## src/rtl/clk_div_pkg.sv

```systemverilog
// rtl/clk_div_pkg.sv - shared constants, channel state type and divisor clamp for clk_div_prog
package clk_div_pkg;

    localparam int CLK_DIV_CNT_W_DEF = 20;
    localparam int CLK_DIV_MIN       = 1;

    typedef enum logic [1:0] {
        IDLE  = 2'd0,
        RUN   = 2'd1,
        DRAIN = 2'd2
    } chan_state_t;

    // A zero divisor would never reach a boundary, so it is promoted to the minimum.
    function automatic logic [31:0] clamp_div(input logic [31:0] i_val);
        return (i_val == 32'd0) ? 32'(CLK_DIV_MIN) : i_val;
    endfunction

endpackage

```

## src/rtl/clk_div_chan.sv

```systemverilog
// rtl/clk_div_chan.sv - one divider channel: half-period counter, shadow divisor and IDLE/RUN/DRAIN FSM
module clk_div_chan
    import clk_div_pkg::*;
#(
    parameter int CNT_W       = CLK_DIV_CNT_W_DEF,
    parameter int DEFAULT_DIV = 16
) (
    input  logic             i_clk,
    input  logic             i_rst,
    input  logic             i_enable,
    input  logic             i_align,
    input  logic [CNT_W-1:0] i_div_in,
    input  logic             i_div_load,
    output logic             o_div_pending,
    output logic             o_out_clk,
    output logic             o_tick
);

    chan_state_t      r_state;
    logic [CNT_W-1:0] r_cycle;
    logic [CNT_W-1:0] r_div_act;
    logic [CNT_W-1:0] r_shadow;
    logic             r_pending;
    logic             r_out;
    logic             r_tick;

    logic [CNT_W-1:0] w_div_new;
    logic             w_bound;

    assign w_div_new = CNT_W'(clamp_div(32'(i_div_in)));
    assign w_bound   = (r_cycle == r_div_act - CNT_W'(1));

    always_ff @(posedge i_clk or posedge i_rst) begin
        if (i_rst) begin
            r_state   <= IDLE;
            r_cycle   <= '0;
            r_div_act <= CNT_W'(DEFAULT_DIV);
            r_shadow  <= CNT_W'(DEFAULT_DIV);
            r_pending <= 1'b0;
            r_out     <= 1'b0;
            r_tick    <= 1'b0;
        end else if (i_align) begin
            r_cycle <= '0;
            r_out   <= 1'b0;
            r_tick  <= 1'b0;
            r_state <= i_enable ? RUN : IDLE;
            if (r_pending) begin
                r_div_act <= r_shadow;
            end
            if (i_div_load) begin
                r_shadow  <= w_div_new;
                r_pending <= 1'b1;
            end else begin
                r_pending <= 1'b0;
            end
        end else begin
            r_tick <= 1'b0;
            if (i_div_load) begin
                r_shadow  <= w_div_new;
                r_pending <= 1'b1;
            end
            case (r_state)
                IDLE: begin
                    r_cycle <= '0;
                    r_out   <= 1'b0;
                    if (i_div_load) begin
                        r_div_act <= w_div_new;
                        r_pending <= 1'b0;
                    end else if (r_pending) begin
                        r_div_act <= r_shadow;
                        r_pending <= 1'b0;
                    end
                    if (i_enable) begin
                        r_state <= RUN;
                    end
                end
                RUN, DRAIN: begin
                    if (!i_enable && !r_out) begin
                        r_state <= IDLE;
                        r_cycle <= '0;
                    end else if (w_bound) begin
                        r_cycle <= '0;
                        r_out   <= ~r_out;
                        r_tick  <= 1'b1;
                        if (r_pending) begin
                            r_div_act <= r_shadow;
                            if (!i_div_load) begin
                                r_pending <= 1'b0;
                            end
                        end
                        // Disabled here means the high phase is ending, so the channel parks low.
                        r_state <= i_enable ? RUN : IDLE;
                    end else begin
                        r_cycle <= r_cycle + CNT_W'(1);
                        r_state <= i_enable ? RUN : DRAIN;
                    end
                end
                default: r_state <= IDLE;
            endcase
        end
    end

    assign o_div_pending = r_pending;
    assign o_out_clk     = r_out;
    assign o_tick        = r_tick;

endmodule

```

## src/rtl/clk_div_prog.sv

```systemverilog
// rtl/clk_div_prog.sv - multi-channel programmable clock divider top; CLK_DIV_PHASE_ALIGN_EN adds the align input
module clk_div_prog
    import clk_div_pkg::*;
#(
    parameter int NUM_CH      = 2,
    parameter int CNT_W       = CLK_DIV_CNT_W_DEF,
    parameter int DEFAULT_DIV = 16
) (
    input  logic                    clk,
    input  logic                    reset,
    input  logic [NUM_CH-1:0]       enable,
    input  logic [NUM_CH*CNT_W-1:0] div_in,
    input  logic [NUM_CH-1:0]       div_load,
`ifdef CLK_DIV_PHASE_ALIGN_EN
    input  logic                    align,
`endif
    output logic [NUM_CH-1:0]       div_pending,
    output logic [NUM_CH-1:0]       out_clk,
    output logic [NUM_CH-1:0]       tick
);

    logic [1:0] r_rst_sync;
    logic       w_rst;
    logic       w_align;

    // Reset asserts immediately but releases only after two clean clk edges.
    always_ff @(posedge clk or posedge reset) begin
        if (reset) begin
            r_rst_sync <= 2'b11;
        end else begin
            r_rst_sync <= {r_rst_sync[0], 1'b0};
        end
    end

    assign w_rst = r_rst_sync[1];

`ifdef CLK_DIV_PHASE_ALIGN_EN
    assign w_align = align;
`else
    assign w_align = 1'b0;
`endif

    for (genvar k = 0; k < NUM_CH; k++) begin : g_ch
        clk_div_chan #(
            .CNT_W       (CNT_W),
            .DEFAULT_DIV (DEFAULT_DIV)
        ) u_chan (
            .i_clk         (clk),
            .i_rst         (w_rst),
            .i_enable      (enable[k]),
            .i_align       (w_align),
            .i_div_in      (div_in[k*CNT_W +: CNT_W]),
            .i_div_load    (div_load[k]),
            .o_div_pending (div_pending[k]),
            .o_out_clk     (out_clk[k]),
            .o_tick        (tick[k])
        );
    end

endmodule

```

## config.mk

```make
export PLATFORM = asap7
export DESIGN_NAME = clk_div_prog
export DESIGN_NICKNAME = d
export VERILOG_FILES = /design/src/rtl/clk_div_pkg.sv /design/src/rtl/clk_div_chan.sv /design/src/rtl/clk_div_prog.sv
export SDC_FILE = /design/constraint.sdc
export NUM_CORES = 1
export LEC_CHECK = 0
export ABC_CLOCK_PERIOD_IN_PS = 445
export BUFFER_PORTS_ARGS = -buffer_cell BUFx2_ASAP7_75t_R
export CAP_MARGIN = 25
export CORE_ASPECT_RATIO = 1.1
export CORE_UTILIZATION = 26
export CORNER = BC
export CTS_CLUSTER_DIAMETER = 40
export CTS_CLUSTER_SIZE = 8
export DETAILED_ROUTE_END_ITERATION = 12
export HOLD_SLACK_MARGIN = 15.0
export SETUP_SLACK_MARGIN = 15.0
export SLEW_MARGIN = 15
export SYNTH_ARGS = -nofsm -noshare
export SYNTH_HDL_FRONTEND = slang
export SYNTH_SLANG_ARGS = --single-unit
```

## constraint.sdc

```tcl
# times in ps, capacitances in fF
create_clock -name clk -period 445 [get_ports clk]
set_input_delay 22.25 -clock clk [delete_from_list [all_inputs] [get_ports clk]]
set_output_delay 22.25 -clock clk [all_outputs]
set_load 1 [all_outputs]
```

After elaboration in Yosys (flattened, before gate mapping):

Index checks and enable logic that the tools add are counted.

* flip-flop bits (word level): 132
* latch bits: 0
* RAM bits: 0
* ROM bits: 0
* output and inout port bits: 6
* logic and storage cells: 107
* memories kept: 0

* add/subtract/negate cells: 4
* $mul: 0
* divide/modulo/power cells: 0
* order comparisons: 0
* equality and inequality tests: 12
* shift-type cells: 0
* multiplexer cells: 58
* bitwise logic cells: 2
* reduce and logical (&&, ||, !) cells: 16

Operators with widths (number)
* 20-bit 2-to-1 mux: 14
* 20-bit one-hot mux with 2 select lines: 4
* 20-bit by 1-bit adder with 20-bit output (second input constant): 2
* 20-bit equality test: 2
* 20-bit zero test: 2
* 20-bit by 1-bit subtractor with 20-bit output (second input constant): 2
* 1-bit 2-to-1 mux: 26
* 2-bit 2-to-1 mux: 8
* 2-bit != test (second input constant): 4
* 1-bit one-hot mux with 2 select lines: 4
* 2-bit one-hot mux with 2 select lines: 2
* 3-bit AND reduction: 2
* 2-bit by 1-bit equality test with 1-bit output (second input constant): 2
* 2-bit equality test (second input constant): 2
* 1-bit zero test: 4
* 2-bit zero test: 2
* 2-bit by 1-bit != test with 1-bit output (second input constant): 2
* 2-bit nonzero test: 2
* 2-bit OR reduction: 2
* 1-bit logical AND: 2
* 1-bit NOT: 2

Depth between registers and ports, before layout:

Gate-level depths: netlist of the first run.

* depth in word-level cells: 6
* gate-level depth with buffers: 11
* gate-level depth less buffers: 8

Cells and area by module:

Synthesis of the first run repeated with hierarchy kept, for this count alone.

* cells, all modules: 828
* area total of the unflattened synthesis: 123.128 um^2

Modules (own cells, without submodules)
* clk_div_chan (g_ch[0].u_chan): instances 1, cells each 446, area an instance 63.962 um^2, seq. area each 24.640 um^2
* clk_div_chan (g_ch[1].u_chan): instances 1, cells each 375, area an instance 58.101 um^2, seq. area each 24.640 um^2
* clk_div_prog: instances 1, cells each 7, area an instance 1.064 um^2, seq. area each 0.758 um^2

Least setup slack after synthesis of the first run:

OpenSTA, ideal clock, no wires.

* kind: reg-to-reg
* from: register g_ch[0].u_chan.r_cycle[4]
* to: register g_ch[0].u_chan.r_cycle[19]
* arrival: 291.8 ps
* data required time: 430.5 ps
* path slack: 138.7 ps
* cell stages (with the launch flop): 10
* buffers on the path: 1
* period minus slack after synthesis: 306.3 ps
* path through: DFFASRHQNx1 > BUFx4f > OR5x1 > OR4x1 > OR4x1 > OR4x1 > OR4x1 > OR3x1 > XOR2x2 > AND2x4

* cells in the longest elaborated chain, start to end: 4

RTL lines
* start, declared: RTL line clk_div_chan.sv:20 `logic [CNT_W-1:0] r_cycle;`
* start signal, assigned: RTL line clk_div_chan.sv:94 `r_cycle <= r_cycle + CNT_W'(1);`
* 20-bit by 1-bit adder with 20-bit output or 20-bit equality test (tied branches): RTL line clk_div_chan.sv:94, clk_div_chan.sv:31
* 20-bit 2-to-1 mux (*): RTL line clk_div_chan.sv:81 `end else if (w_bound) begin`
* 20-bit 2-to-1 mux (*): RTL line clk_div_chan.sv:78 `if (!i_enable && !r_out) begin`
* 20-bit one-hot mux with 2 select lines (*): RTL line clk_div_chan.sv:62 `case (r_state)`

Mark *: on every way between the ends. The rest lies on a longest branch, timed or not.
A chain may end at the register's enable or synchronous reset.

Final worst setup path of the first run:

* from: register g_ch[0].u_chan.r_div_act[3]
* to: register g_ch[0].u_chan.r_div_act[15]

* cells in the longest elaborated chain, start to end: 4

RTL lines
* start, declared: RTL line clk_div_chan.sv:21 `logic [CNT_W-1:0] r_div_act;`
* start signal, assigned: RTL line clk_div_chan.sv:37 `r_div_act <= CNT_W'(DEFAULT_DIV);`
* start signal, assigned: RTL line clk_div_chan.sv:48 `r_div_act <= r_shadow;`
* start signal, assigned: RTL line clk_div_chan.sv:67 `r_div_act <= w_div_new;`
* 20-bit by 1-bit subtractor with 20-bit output: RTL line clk_div_chan.sv:31 `assign w_bound = (r_cycle == r_div_act - CNT_W'(1));`
* 20-bit equality test: RTL line clk_div_chan.sv:31
* 2-bit by 1-bit != test with 1-bit output (no line)
* 3-bit AND reduction (no line)

Every way passes these cells.

==> results of run 1 <==
==> worst max-delay path, stage by stage (launching register included) <==
cell and delay, ps:
DFFASRHQNx1 61, AND5x2 46, AND2x4 24, AND2x2 17, XNOR2x2 21, AND5x1 27, AND5x1 34, NAND3x1 58
AOI22x1 29
==> cells by family (layout without fill, tap and decap cells) <==
group | after synthesis | in the layout | synth area share, %
DFF | 132 | 132 | 39.9
and+or+nand+nor | 340 | 340 | 25.9
AOI/OAI and AO/OA | 192 | 192 | 17.8
other | 2 | 133 | 0.0698
buffers and inverters | 175 | 375 | 7.76
xor gates and xnor gates | 67 | 67 | 8.57
==> through the flow <==
step	power, mW	utilization, %	cells	setup slack, ps
2_1_floorplan	0.792	-	1039	63.7
3_3_place_gp	0.821	28.7	1216	108
3_5_place_dp	0.825	28.7	1216	104
4_1_cts	1.48	32.5	1399	102
5_1_grt	1.52	32.7	1407	86.0
6_report	1.48	32.7	1407	93.1
==> registers in the layout, indices dropped and copies added (netlist names) <==
signal and flops:
g_ch.u_chan.r_shadow 40, g_ch.u_chan.o_tick 2, g_ch.u_chan.r_div_act 40, r_rst_sync 2, g_ch.u_chan.o_div_pending 2, g_ch.u_chan.r_cycle 40, g_ch.u_chan.r_state 4, g_ch.u_chan.o_out_clk 2
==> synth_stat cells (2+ instances only) <==
| library cell | number |
|---|---|
| OA21x2 | 93 |
| BUFx2 | 39 |
| AND4x1 | 17 |
| AND4x2 | 6 |
| OA31x2 | 2 |
| INVx1 | 122 |
| OR5x1 | 7 |
| OAI22x1 | 4 |
| OR2x2 | 10 |
| AOI211x1 | 2 |
| AND5x1 | 11 |
| AND2x4 | 2 |
| NOR2x1 | 13 |
| OR4x1 | 15 |
| BUFx3 | 8 |
| OR3x1 | 62 |
| OAI21x1 | 22 |
| OA211x2 | 2 |
| NAND2x1 | 68 |
| XOR2x2 | 29 |
| AO21x1 | 19 |
| AOI22x1 | 41 |
| XNOR2x2 | 38 |
| OR3x4 | 2 |
| DFFASRHQNx1 | 132 |
| NAND3x1 | 8 |
| AOI21x1 | 4 |
| AND5x2 | 3 |
| BUFx6f | 5 |
| OR3x2 | 2 |
| AND3x1 | 45 |
| AND2x2 | 67 |
==> power by group <==
| part | switching, mW | internal [mW] | leakage, nW |
|---|---|---|---|
| combinational | 0.165 | 0.216 | 60.1 |
| sequential | 0.0684 | 0.400 | 15.0 |
| clock | 0.226 | 0.400 | 6.68 |
==> metal layers <==
metal	vias up	global-route usage (%)
M7	-	0
M6	0	0
M5	0	1.50
M4	38	1.30
M3	283	12.3
M2	5134	12.0
M1	3566	-
==> final cells by class <==
type / instances / area, um2
tie cells: 133 / 5.82
repair buffers: 221 / 16.3
inverters: 122 / 5.34
multi-input cells: 599 / 65.5
clock buffers: 22 / 6.08
well taps: 168 / 4.90
flip-flops and latches: 132 / 50.0
clock inverters: 10 / 0.875
fillers: 2110 / 319
==> worst max path at each step <==
stage / from / to / cells past startpoint
floorplan: r_rst_sync[1] / g_ch[0].u_chan.r_div_act[4] / 0
global placement: g_ch[0].u_chan.r_div_act[3] / g_ch[0].u_chan.r_div_act[13] / 8
detailed placement: g_ch[0].u_chan.r_div_act[3] / g_ch[0].u_chan.r_div_act[14] / 8
CTS: g_ch[0].u_chan.r_div_act[3] / g_ch[0].u_chan.r_div_act[14] / 8
global route: g_ch[0].u_chan.r_div_act[3] / g_ch[0].u_chan.r_div_act[14] / 8
finish: g_ch[0].u_chan.r_div_act[3] / g_ch[0].u_chan.r_div_act[15] / 8
==> summary.md, run 1 <==
| Metric | Value |
|---|---|
| Status | `finished clean` |
| Pleak | `around 82 nW` |
| Initial Util | `around a quarter` |
| R2R depth | `8` |
| Hold Path End | `g_ch[0].u_chan.r_div_act[17]` |
| HP Class | `in -> reg` |
| ANT cells | `0` |
| Post-synth top area share | `39.9%` |
| DR iter-0 viols | `about 120` |
| Hold Crit Depth | `6` |
| FFs w/ async S/R, synth | `100%` |
| DP Area | `136 um2` |
| Htree depth | `4` |
| Synth cell types | `40` |
| DR vias | `9021` |
| Area leader, netlist | `DFFASRHQNx1` |
| Post-synthesis sequential area ratio | `39.9%` |
| Startpoint Class | `register` |
| Largest net degree at the start of global routing | `44` |
| Placeable Area | `about 470 um2` |
| Synth Area per Inst | `~0.14 um2` |
| Slew @ Worst Pin | `between 150 and 200 ps` |
| Final setup fails | `0` |
| Io pins | `52` |
| CTS buffer count | `17` |
| DR pass1 iterations | `4` |
| Clk_skew | `9.37 ps` |
| Tmin final | `~350 ps` |
| CTS sink count | `132` |
| Commonest non-fill, non-tap cells in the layout | `BUFx2 (211), DFFASRHQNx1 (132), TIEHIx1 (132), INVx1 (122), OA21x2 (93)` |
| Fmax | `roughly 2.8 GHz` |
| Clock slew at reported path FFs | `between 10 and 15 ps` |
| Layout cell share with drive strength beyond 1 | `between 40% and 50%` |
| PostCTS Resize Cnt | `0` |
| Clk buf depth | `2` |
| Via-per-instance ratio | `6.41` |
| Slew headroom | `about two fifths` |
| Top cells by area, synth | `DFFASRHQNx1 (40%), OA21x2 (7.6%), XNOR2x2 (4.9%)` |
| Routability Congestion | `approximately 0.55` |
| WP data required | `between 400 and 500 ps` |
| Antenna Violating Nets Remaining | `0` |
| Hold Vio Cnt, Final | `0` |
| Die H | `roughly 25 um` |
| Die Width | `roughly 23 um` |
| Detail Placement HPWL | `1830 um` |
| Slew Limit Fails | `0` |
| Post-Synthesis Cells | `about 900` |
| Critical path class | `reg -> reg` |
| Worst-skew pair later-pin latency | `about 64 ps` |
| Rows | `84` |
| Routed length per instance | `1.85 um` |
| Peak supply drop | `a little over 4 mV` |
| Worst EP arrival | `~390 ps` |
| Worst reg2reg setup slack | `roughly 93 ps` |
| Mapped Area | `around 130 um2` |
| GRT Total Usage | `between 5 and 6%` |
| Hold Slack | `~15 ps` |
| First-pass GRT wire length | `4200 um` |
| Pwr/cell area | `about 9500 nW/um2` |
| Root Driver | `BUFx8` |
| Worst R2R End | `g_ch[0].u_chan.r_div_act[15]` |
| M4 WL | `124 um` |
| M2 wire length | `1020 um` |
| Yosys warns | `1` |
| CP Max Fanout | `20` |
| # hold bufs at CTS | `approximately 150` |
| Final wirelength | `2600 um` |
| RSZ-0062 raised after global routing | `no` |
| Setup repair bufs after CTS | `0` |
| #FFs+latches synth | `roughly 130` |
| DR WL M3 | `1400 um` |
| Reg-to-Reg Start | `g_ch[0].u_chan.r_div_act[3]` |
| Syn-to-layout area delta | `23.5%` |
| Number of global-route vias before repair | `roughly 8.6k` |
| Top Layer Used | `M5` |
| Hold path startpoint | `div_in[17]` |
| Layout Nets | `about 1.3k` |
| Design Area, Final | `155 um2` |
| Critical Path Sink Type | `register` |
| Setup tns final | `0 ps` |
| TritonCTS clock tree | `done` |
| Tcrit/Tclk final | `79.1%` |
| Most common cell after layout, fill and taps aside | `BUFx2` |
| Dominant synthesized flop cell | `DFFASRHQNx1` |
| DIE AREA | `around 570 um2` |
| IO buf count | `between 50 and 60` |
| Total grt overflow | `0` |
| # Max-Cap Violations | `0` |
| Post-route DRC | `0` |
(Power assumes the default switching activity.)
==> inputs of run 2 (changes only) <==
ABC_AREA = 1   (was default)
ABC_CLOCK_PERIOD_IN_PS = 285   (was 445)
clock period = 285 ps   (was 445 ps; I/O delays follow)
==> summary.md, run 2 <==
| Metric | Value |
|---|---|
| Final wirelength | `2920 um (+12%)` |
| Worst reg2reg setup slack | `-4 ps (-97 ps)` |
| Hold Vio Cnt, Final | `0 (unchanged)` |
| Hold Slack | `20.3 ps (+5.63 ps)` |
| Design Area, Final | `188 um2 (+21%)` |
| Failing checks | `setup timing` |
| Yosys warns | `1 (unchanged)` |
| Reg-to-Reg Start | `g_ch[1].u_chan.r_div_act[3]` |
| R2R depth | `14 (+6)` |
| DP Area | `158 um2 (+16%)` |
| DR vias | `10.3k (+15%)` |
| Worst-skew pair later-pin latency | `61 ps (-3 ps)` |
| Io pins | `52 (unchanged)` |
| Critical path class | `reg -> reg` |
| Critical Path Sink Type | `register` |
| Routability Congestion | `0.538 (-2.3%)` |
| Layout cell share with drive strength beyond 1 | `39.6% (-1.7 points)` |
| Layout Nets | `1570 (+23%)` |
| Tcrit/Tclk final | `101% (+22 points)` |
| Largest net degree at the start of global routing | `58 (+32%)` |
| DR WL M3 | `1570 um (+12%)` |
| DR iter-0 viols | `188 (+53%)` |
| Die Width | `24.2 um (+5.5%)` |
| Pleak | `103 nW (+26%)` |
| Fmax | `3.46 GHz (+22%)` |
| Area leader, netlist | `DFFASRHQNx1` |
| Antenna Violating Nets Remaining | `0 (unchanged)` |
| Routed length per instance | `1.70 um (-8.1%)` |
| Startpoint Class | `register` |
| Total grt overflow | `0 (unchanged)` |
| Root Driver | `BUFx8` |
| Top-count cell post-synth | `INVx1` |
| Dominant synthesized flop cell | `DFFASRHQNx1` |
| Slew Limit Fails | `0 (unchanged)` |
| Slew @ Worst Pin | `139 ps (-48.5 ps)` |
| CTS buffer count | `17 (unchanged)` |
| CP Max Fanout | `8 (-60%)` |
| Clk_skew | `5.71 ps (-3.66 ps)` |
| Synth cell types | `33 (-18%)` |
| Post-Synthesis Cells | `1038 (+14%)` |
| WP data required | `329 ps (-156 ps)` |
| Synth Area per Inst | `0.136 um2 (-1.6%)` |
| Xor and xnor fraction of the mapped netlist area | `9.32% (+0.75 points)` |
| Htree depth | `4 (unchanged)` |
| Slew headroom | `56.6% (+15 points)` |
| DR pass1 iterations | `4 (unchanged)` |
| Number of global-route vias before repair | `10.0k (+16%)` |
| Tmin final | `289 ps (-63.1 ps)` |
| M4 WL | `167 um (+35%)` |
| Top Layer Used | `M5` |
| Post-synth top area share | `35.5% (-4.4 points)` |
| ANT cells | `0 (unchanged)` |
| HP Class | `in -> reg` |
| #FFs+latches synth | `132 (unchanged)` |
| Post-synth top cells | `INVx1 (160), DFFASRHQNx1 (132), NOR2x1 (113), NAND2x1 (110), OAI21x1 (63)` |
| DIE AREA | `640 um2 (+11%)` |
| CTS sink count | `132 (unchanged)` |
| Final design utilization | `34.9% (+2.2 points)` |
| Peak supply drop | `6.03 mV (+46%)` |
| FFs w/ async S/R, synth | `100% (unchanged)` |
| Worst R2R End | `g_ch[1].u_chan.r_div_act[11]` |
| Setup ws final | `-3.82 ps (-96.9 ps)` |
| Syn-to-layout area delta | `33.1%` |
| TritonCTS clock tree | `done` |
| # Max-Cap Violations | `0 (unchanged)` |
| RSZ-0062 raised after global routing | `yes` |
| Adder-Cell Fraction of Synth Area | `0% (unchanged)` |
| Placeable Area | `538 um2 (+14%)` |
| Critical Path Source | `g_ch[1].u_chan.r_div_act[3]` |
| Post-route DRC | `0 (unchanged)` |
| Pwr/cell area | `16600 nW/um2 (+75%)` |
| M2 wire length | `1110 um (+8.4%)` |
| Worst EP arrival | `333 ps (-59 ps)` |
| Clock slew at reported path FFs | `11 ps (about the same)` |
| Die H | `26.4 um (+5.6%)` |
| Post-synthesis sequential area ratio | `35.5% (-4.4 points)` |
| First-pass GRT wire length | `4730 um (+12%)` |
| GRT Total Usage | `5.63% (+0.0090 points)` |
| CP endpoint | `g_ch[1].u_chan.r_div_act[11]` |
| Via-per-instance ratio | `6.02 (-6.1%)` |
| Detail Placement HPWL | `2040 um (+12%)` |
| Largest family of logic cells by synthesized area | `simple AND/OR/NAND/NOR gates` |
| Most common cell after layout, fill and taps aside | `BUFx2` |
| Post-synthesis compound-gate area fraction | `17.2% (-0.57 points)` |
| Commonest non-fill, non-tap cells in the layout | `BUFx2 (269), INVx1 (156), DFFASRHQNx1 (132), TIEHIx1 (132), NOR2x1 (110)` |
| Simple-Gate Fraction of Synth Area | `29.7% (+3.8 points)` |
| IO buf count | `51 (unchanged)` |
| Rows | `90 (+7.1%)` |
| Clk buf depth | `2 (unchanged)` |
| Initial Util | `26.2% (-0.23 points)` |
| Mapped Area | `141 um2 (+13%)` |
| Biggest regs | `g_ch.u_chan.r_cycle: 40 flops, g_ch.u_chan.r_div_act: 40 flops, g_ch.u_chan.r_shadow: 40 flops` |
| Final setup fails | `20 (+20)` |
| Top cells by area, synth | `DFFASRHQNx1 (35%), NOR2x1 (7.0%), NAND2x1 (6.8%)` |
| Status | `complete, but fails checks` |
[run 2: cell type report]
type,count,area [um2]
clock inverters,13,1.40
flip-flops and latches,132,50.0
multi-input cells,691,81.0
tie cells,133,5.82
repair buffers,387,31.5
clock buffers,19,5.55
fillers,2398,350
inverters,162,7.17
well taps,180,5.25
[run 2: worst min-delay path by stage]
stage          cells past startpoint   startpoint                      endpoint
2_1_floorplan                      1        reset                 r_rst_sync[0]
3_3_place_gp                       2        reset                 r_rst_sync[0]
3_5_place_dp                       2        reset                 r_rst_sync[0]
4_1_cts                            7  div_load[1]  g_ch[1].u_chan.o_div_pending
5_1_grt                            7  div_load[1]  g_ch[1].u_chan.o_div_pending
6_report                           7    enable[0]     g_ch[0].u_chan.r_state[1]
[run 2: kinds of logic after synthesis]
logic type	Yosys count
xor+xnor	82
simple gates	394
compound gates	215
flops	132
buf+inv	213
other cells	2
[run 2: per-layer routing]
metal | global-route usage [%] | vias to the layer above
M1 | - | 4176
M2 | 12.2 | 5711
M3 | 12.2 | 400
M4 | 1.32 | 47
M5 | 1.57 | 0
M6 | 0 | 0
M7 | 0 | -
[run 2: stage by stage]
stage	TNS [ps]	cells	power (mW)	setup slack [ps]
3_5_place_dp	-36.3	1422	2.01	-4.55
2_1_floorplan	-719	1169	1.80	-96.3
4_1_cts	-65.1	1687	3.07	-4.91
6_report	-45.9	1717	3.12	-3.82
3_3_place_gp	-6.10	1422	2.00	-1.39
5_1_grt	-437	1717	3.24	-15.7
[run 2: report_power, final]
group | switching [mW] | leakage (nW) | internal, mW
Combinational | 0.805 | 82.3 | 0.700
Clock | 0.366 | 6.48 | 0.584
Sequential | 0.0737 | 14.3 | 0.595
[run 2: timing repair]
item                       CTS  global route
gates cloned                 3             7
hold endpoints to repair   112             0
setup buffers               13            23
hold buffers               217             0
setup endpoints to repair   83            84
pin swaps                   34            73
gates resized for setup     14            39
[run 2: critical path, cell delays in order (launching register included)]
cell         delay [ps]
DFFASRHQNx1          43
NAND2x1              16
NOR2x1               17
NAND2x2              20
NOR2x2               13
NAND2x2              13
NOR2x2               12
NAND2x2              13
XNOR2x2              32
NOR3x2               14
NAND3x2               9
AOI21x1              20
BUFx6f               25
NAND2x2               9
NAND2x2               9
==> inputs of run 3 (changes only) <==
PLACE_DENSITY = 0.51   (was default)
==> summary.md, run 3 (synthesized netlist as in run 2, its figures left out) <==
| Metric | Value |
|---|---|
| Status | `complete, but fails checks` |
| Failing checks | `setup timing` |
| Number of global-route vias before repair | `10.0k (+0.040%)` |
| WP data required | `329 ps (about the same)` |
| Worst R2R End | `g_ch[1].u_chan.r_div_act[9]` |
| Worst reg2reg setup slack | `-2 ps (+2 ps)` |
| CTS sink count | `132 (unchanged)` |
| # Max-Cap Violations | `0 (unchanged)` |
| Routability Congestion | `0.543 (+0.99%)` |
| Detail Placement HPWL | `2070 um (+1.2%)` |
| Critical Path Most Common Cell | `NAND2x2` |
| Rows | `90 (unchanged)` |
| DIE AREA | `640 um2 (unchanged)` |
| First-pass GRT wire length | `4900 um (+3.7%)` |
| Total power | `3.17 mW (+1.4%)` |
| M4 WL | `148 um (-11%)` |
| HP Class | `in -> reg` |
| Root Driver | `BUFx8` |
| Hold Crit Depth | `6 (-1)` |
| Die Width | `24.2 um (unchanged)` |
| DR pass1 iterations | `4 (unchanged)` |
| Tmin final | `287 ps (-1.96 ps)` |
| Hold Slack | `21.7 ps (+1.37 ps)` |
| Setup ws final | `-1.86 ps (+1.96 ps)` |
| TritonCTS clock tree | `done` |
| Via-per-instance ratio | `5.99 (-0.46%)` |
| CP max-delay cell | `DFFASRHQNx1` |
| Tcrit/Tclk final | `101% (-0.69 points)` |
| Final wirelength | `2980 um (+2.1%)` |
| Most common cell after layout, fill and taps aside | `BUFx2` |
| Pwr/cell area | `16700 nW/um2 (+0.32%)` |
| IO buf count | `51 (unchanged)` |
| Peak supply drop | `7.37 mV (+22%)` |
| ANT cells | `0 (unchanged)` |
| Worst-skew pair later-pin latency | `61 ps (about the same)` |
| Slew @ Worst Pin | `151 ps (+12.1 ps)` |
| Placeable Area | `538 um2 (unchanged)` |
| Htree depth | `4 (unchanged)` |
| Clock slew at reported path FFs | `10 ps (about the same)` |
| RSZ-0062 raised after global routing | `yes` |
| GRT Total Usage | `5.91% (+0.28 points)` |
| Critical path class | `reg -> reg` |
| Startpoint Class | `register` |
| Initial Util | `26.2% (unchanged)` |
| Io pins | `52 (unchanged)` |
| Layout cell share with drive strength beyond 1 | `40.3% (+0.68 points)` |
| Hold Vio Cnt, Final | `0 (unchanged)` |
| Pleak | `104 nW (+1.3%)` |
| DR iter-0 viols | `176 (-6.4%)` |
| Syn-to-layout area delta | `34.6%` |
| Fmax | `3.49 GHz (+0.68%)` |
| Total grt overflow | `0 (unchanged)` |
| DR vias | `10.3k (-0.52%)` |
| Fill cells | `2524 (+5.3%)` |
| Reg-to-Reg Start | `g_ch[1].u_chan.r_div_act[2]` |
| CP Max Fanout | `5 (-3)` |
| Die H | `26.4 um (unchanged)` |
| Routed length per instance | `1.73 um (+2.2%)` |
| Antenna Violating Nets Remaining | `0 (unchanged)` |
| Largest net degree at the start of global routing | `58 (unchanged)` |
| Critical-path cell list | `INVx2, NOR2x2, NAND2x2, BUFx6f, XOR2x2, OAI21x1, NOR2x1, NAND3x1, BUFx6f, NOR3x2, NAND3x2, AOI21x1, BUFx3, NAND2x2, NAND2x2` |
| Worst EP arrival | `331 ps (-2 ps)` |
| Critical Path Sink Type | `register` |
| Hold path startpoint | `div_load[1]` |
| Slew Limit Fails | `0 (unchanged)` |
| Clk buf depth | `2 (unchanged)` |
| Slew headroom | `52.8% (-3.8 points)` |
| Hold Path End | `g_ch[1].u_chan.o_div_pending` |
| Layout Nets | `1569 (-0.064%)` |
| CTS buffer count | `17 (unchanged)` |
| M2 wire length | `1250 um (+13%)` |
| Clk_skew | `5.88 ps (+0.167 ps)` |
| Max incr delay on CP | `54 ps (+10 ps)` |
| Final setup fails | `8 (-60%)` |
| DR WL M3 | `1510 um (-3.6%)` |
| Commonest non-fill, non-tap cells in the layout | `BUFx2 (268), INVx1 (157), DFFASRHQNx1 (132), TIEHIx1 (132), NOR2x1 (109)` |
| Post-route DRC | `0 (unchanged)` |
| Biggest regs | `g_ch.u_chan.r_cycle: 40 flops, g_ch.u_chan.r_div_act: 40 flops, g_ch.u_chan.r_shadow: 40 flops` |
| R2R depth | `15 (+1)` |
run 3: cell count changes in the layout (fill, tap and decap cells not counted), moves of 3 or more:
| cell | before | now |
|---|---|---|
| BUFx6f | 23 | 20 |
| INVx4 | 6 | 3 |
| NAND3x2 | 9 | 18 |
| NAND3x1 | 33 | 24 |
run 3: area by class of cell:
class                      count  area, um2  area share (%)
clock buffer                  17       5.31            2.80
clock inverter                15       2.30            1.21
inverter                     162       7.16            3.77
multi-input combinational    691       82.5            43.5
sequential                   132       50.0            26.4
tap                          180       5.25            2.77
tie                          133       5.82            3.07
timing repair buffer         386       31.4            16.5
run 3: worst max-delay path, delay by kind of cell (launching register included):
kind                   cells  cell delay, ps
AND/OR/NAND/NOR            8              85
buffers and inverters      4              74
flip-flops                 1              54
AO/OA/AOI/OAI              2              29
XOR/XNOR                   1              24
run 3: how the worst max path moves through the flow:
stage	slack, ps	startpoint	endpoint
6_report	-2	g_ch[1].u_chan.r_div_act[2]	g_ch[1].u_chan.r_div_act[9]
5_1_grt	-13	g_ch[1].u_chan.r_div_act[2]	g_ch[1].u_chan.r_div_act[1]
4_1_cts	-3	g_ch[1].u_chan.r_div_act[12]	g_ch[1].u_chan.r_div_act[1]
3_5_place_dp	-2	g_ch[1].u_chan.r_div_act[5]	g_ch[1].u_chan.r_div_act[3]
3_3_place_gp	-0.2	g_ch[1].u_chan.r_div_act[5]	g_ch[1].u_chan.r_div_act[1]
2_1_floorplan	-96	r_rst_sync[1]	g_ch[0].u_chan.r_div_act[4]
run 3: power breakdown:
group	switching [mW]	leakage, nW	internal (mW)
clock	0.391	6.51	0.573
sequential	0.0717	14.3	0.594
combinational	0.821	83.7	0.716
run 3: stage by stage:
stage	setup TNS, ps	setup WS, ps	instance area (um2)	utilization [%]	std cells
6_report	-9.55	-1.86	190	35.3	1716
5_1_grt	-304	-13.3	190	35.3	1716
4_1_cts	-11.9	-2.84	188	34.9	1706
3_5_place_dp	-7.05	-2.02	159	29.5	1429
3_3_place_gp	-0.478	-0.211	159	29.5	1429
2_1_floorplan	-719	-96.3	147	-	1169
run 3: what timing repair did:
action                                 in CTS  in global routing
gates cloned                                7                  3
resized for setup                          44                 18
hold buffers                              217                  0
setup buffers                              21                  7
pin swaps                                  79                 41
setup endpoints to repair                  79                 84
endpoints found under the hold margin     112                  0
run 3: layer usage:
| layer | vias up | part of all wire, % | GRT usage (%) |
|---|---|---|---|
| M2 | 5761 | 42 | 13.6 |
| M1 | 4163 | - | - |
| M3 | 299 | 51 | 12.2 |
| M5 | 0 | 2.2 | 1.56 |
| M6 | 0 | 0 | 0 |
| M4 | 57 | 5.0 | 1.40 |
| M7 | - | 0 | 0 |
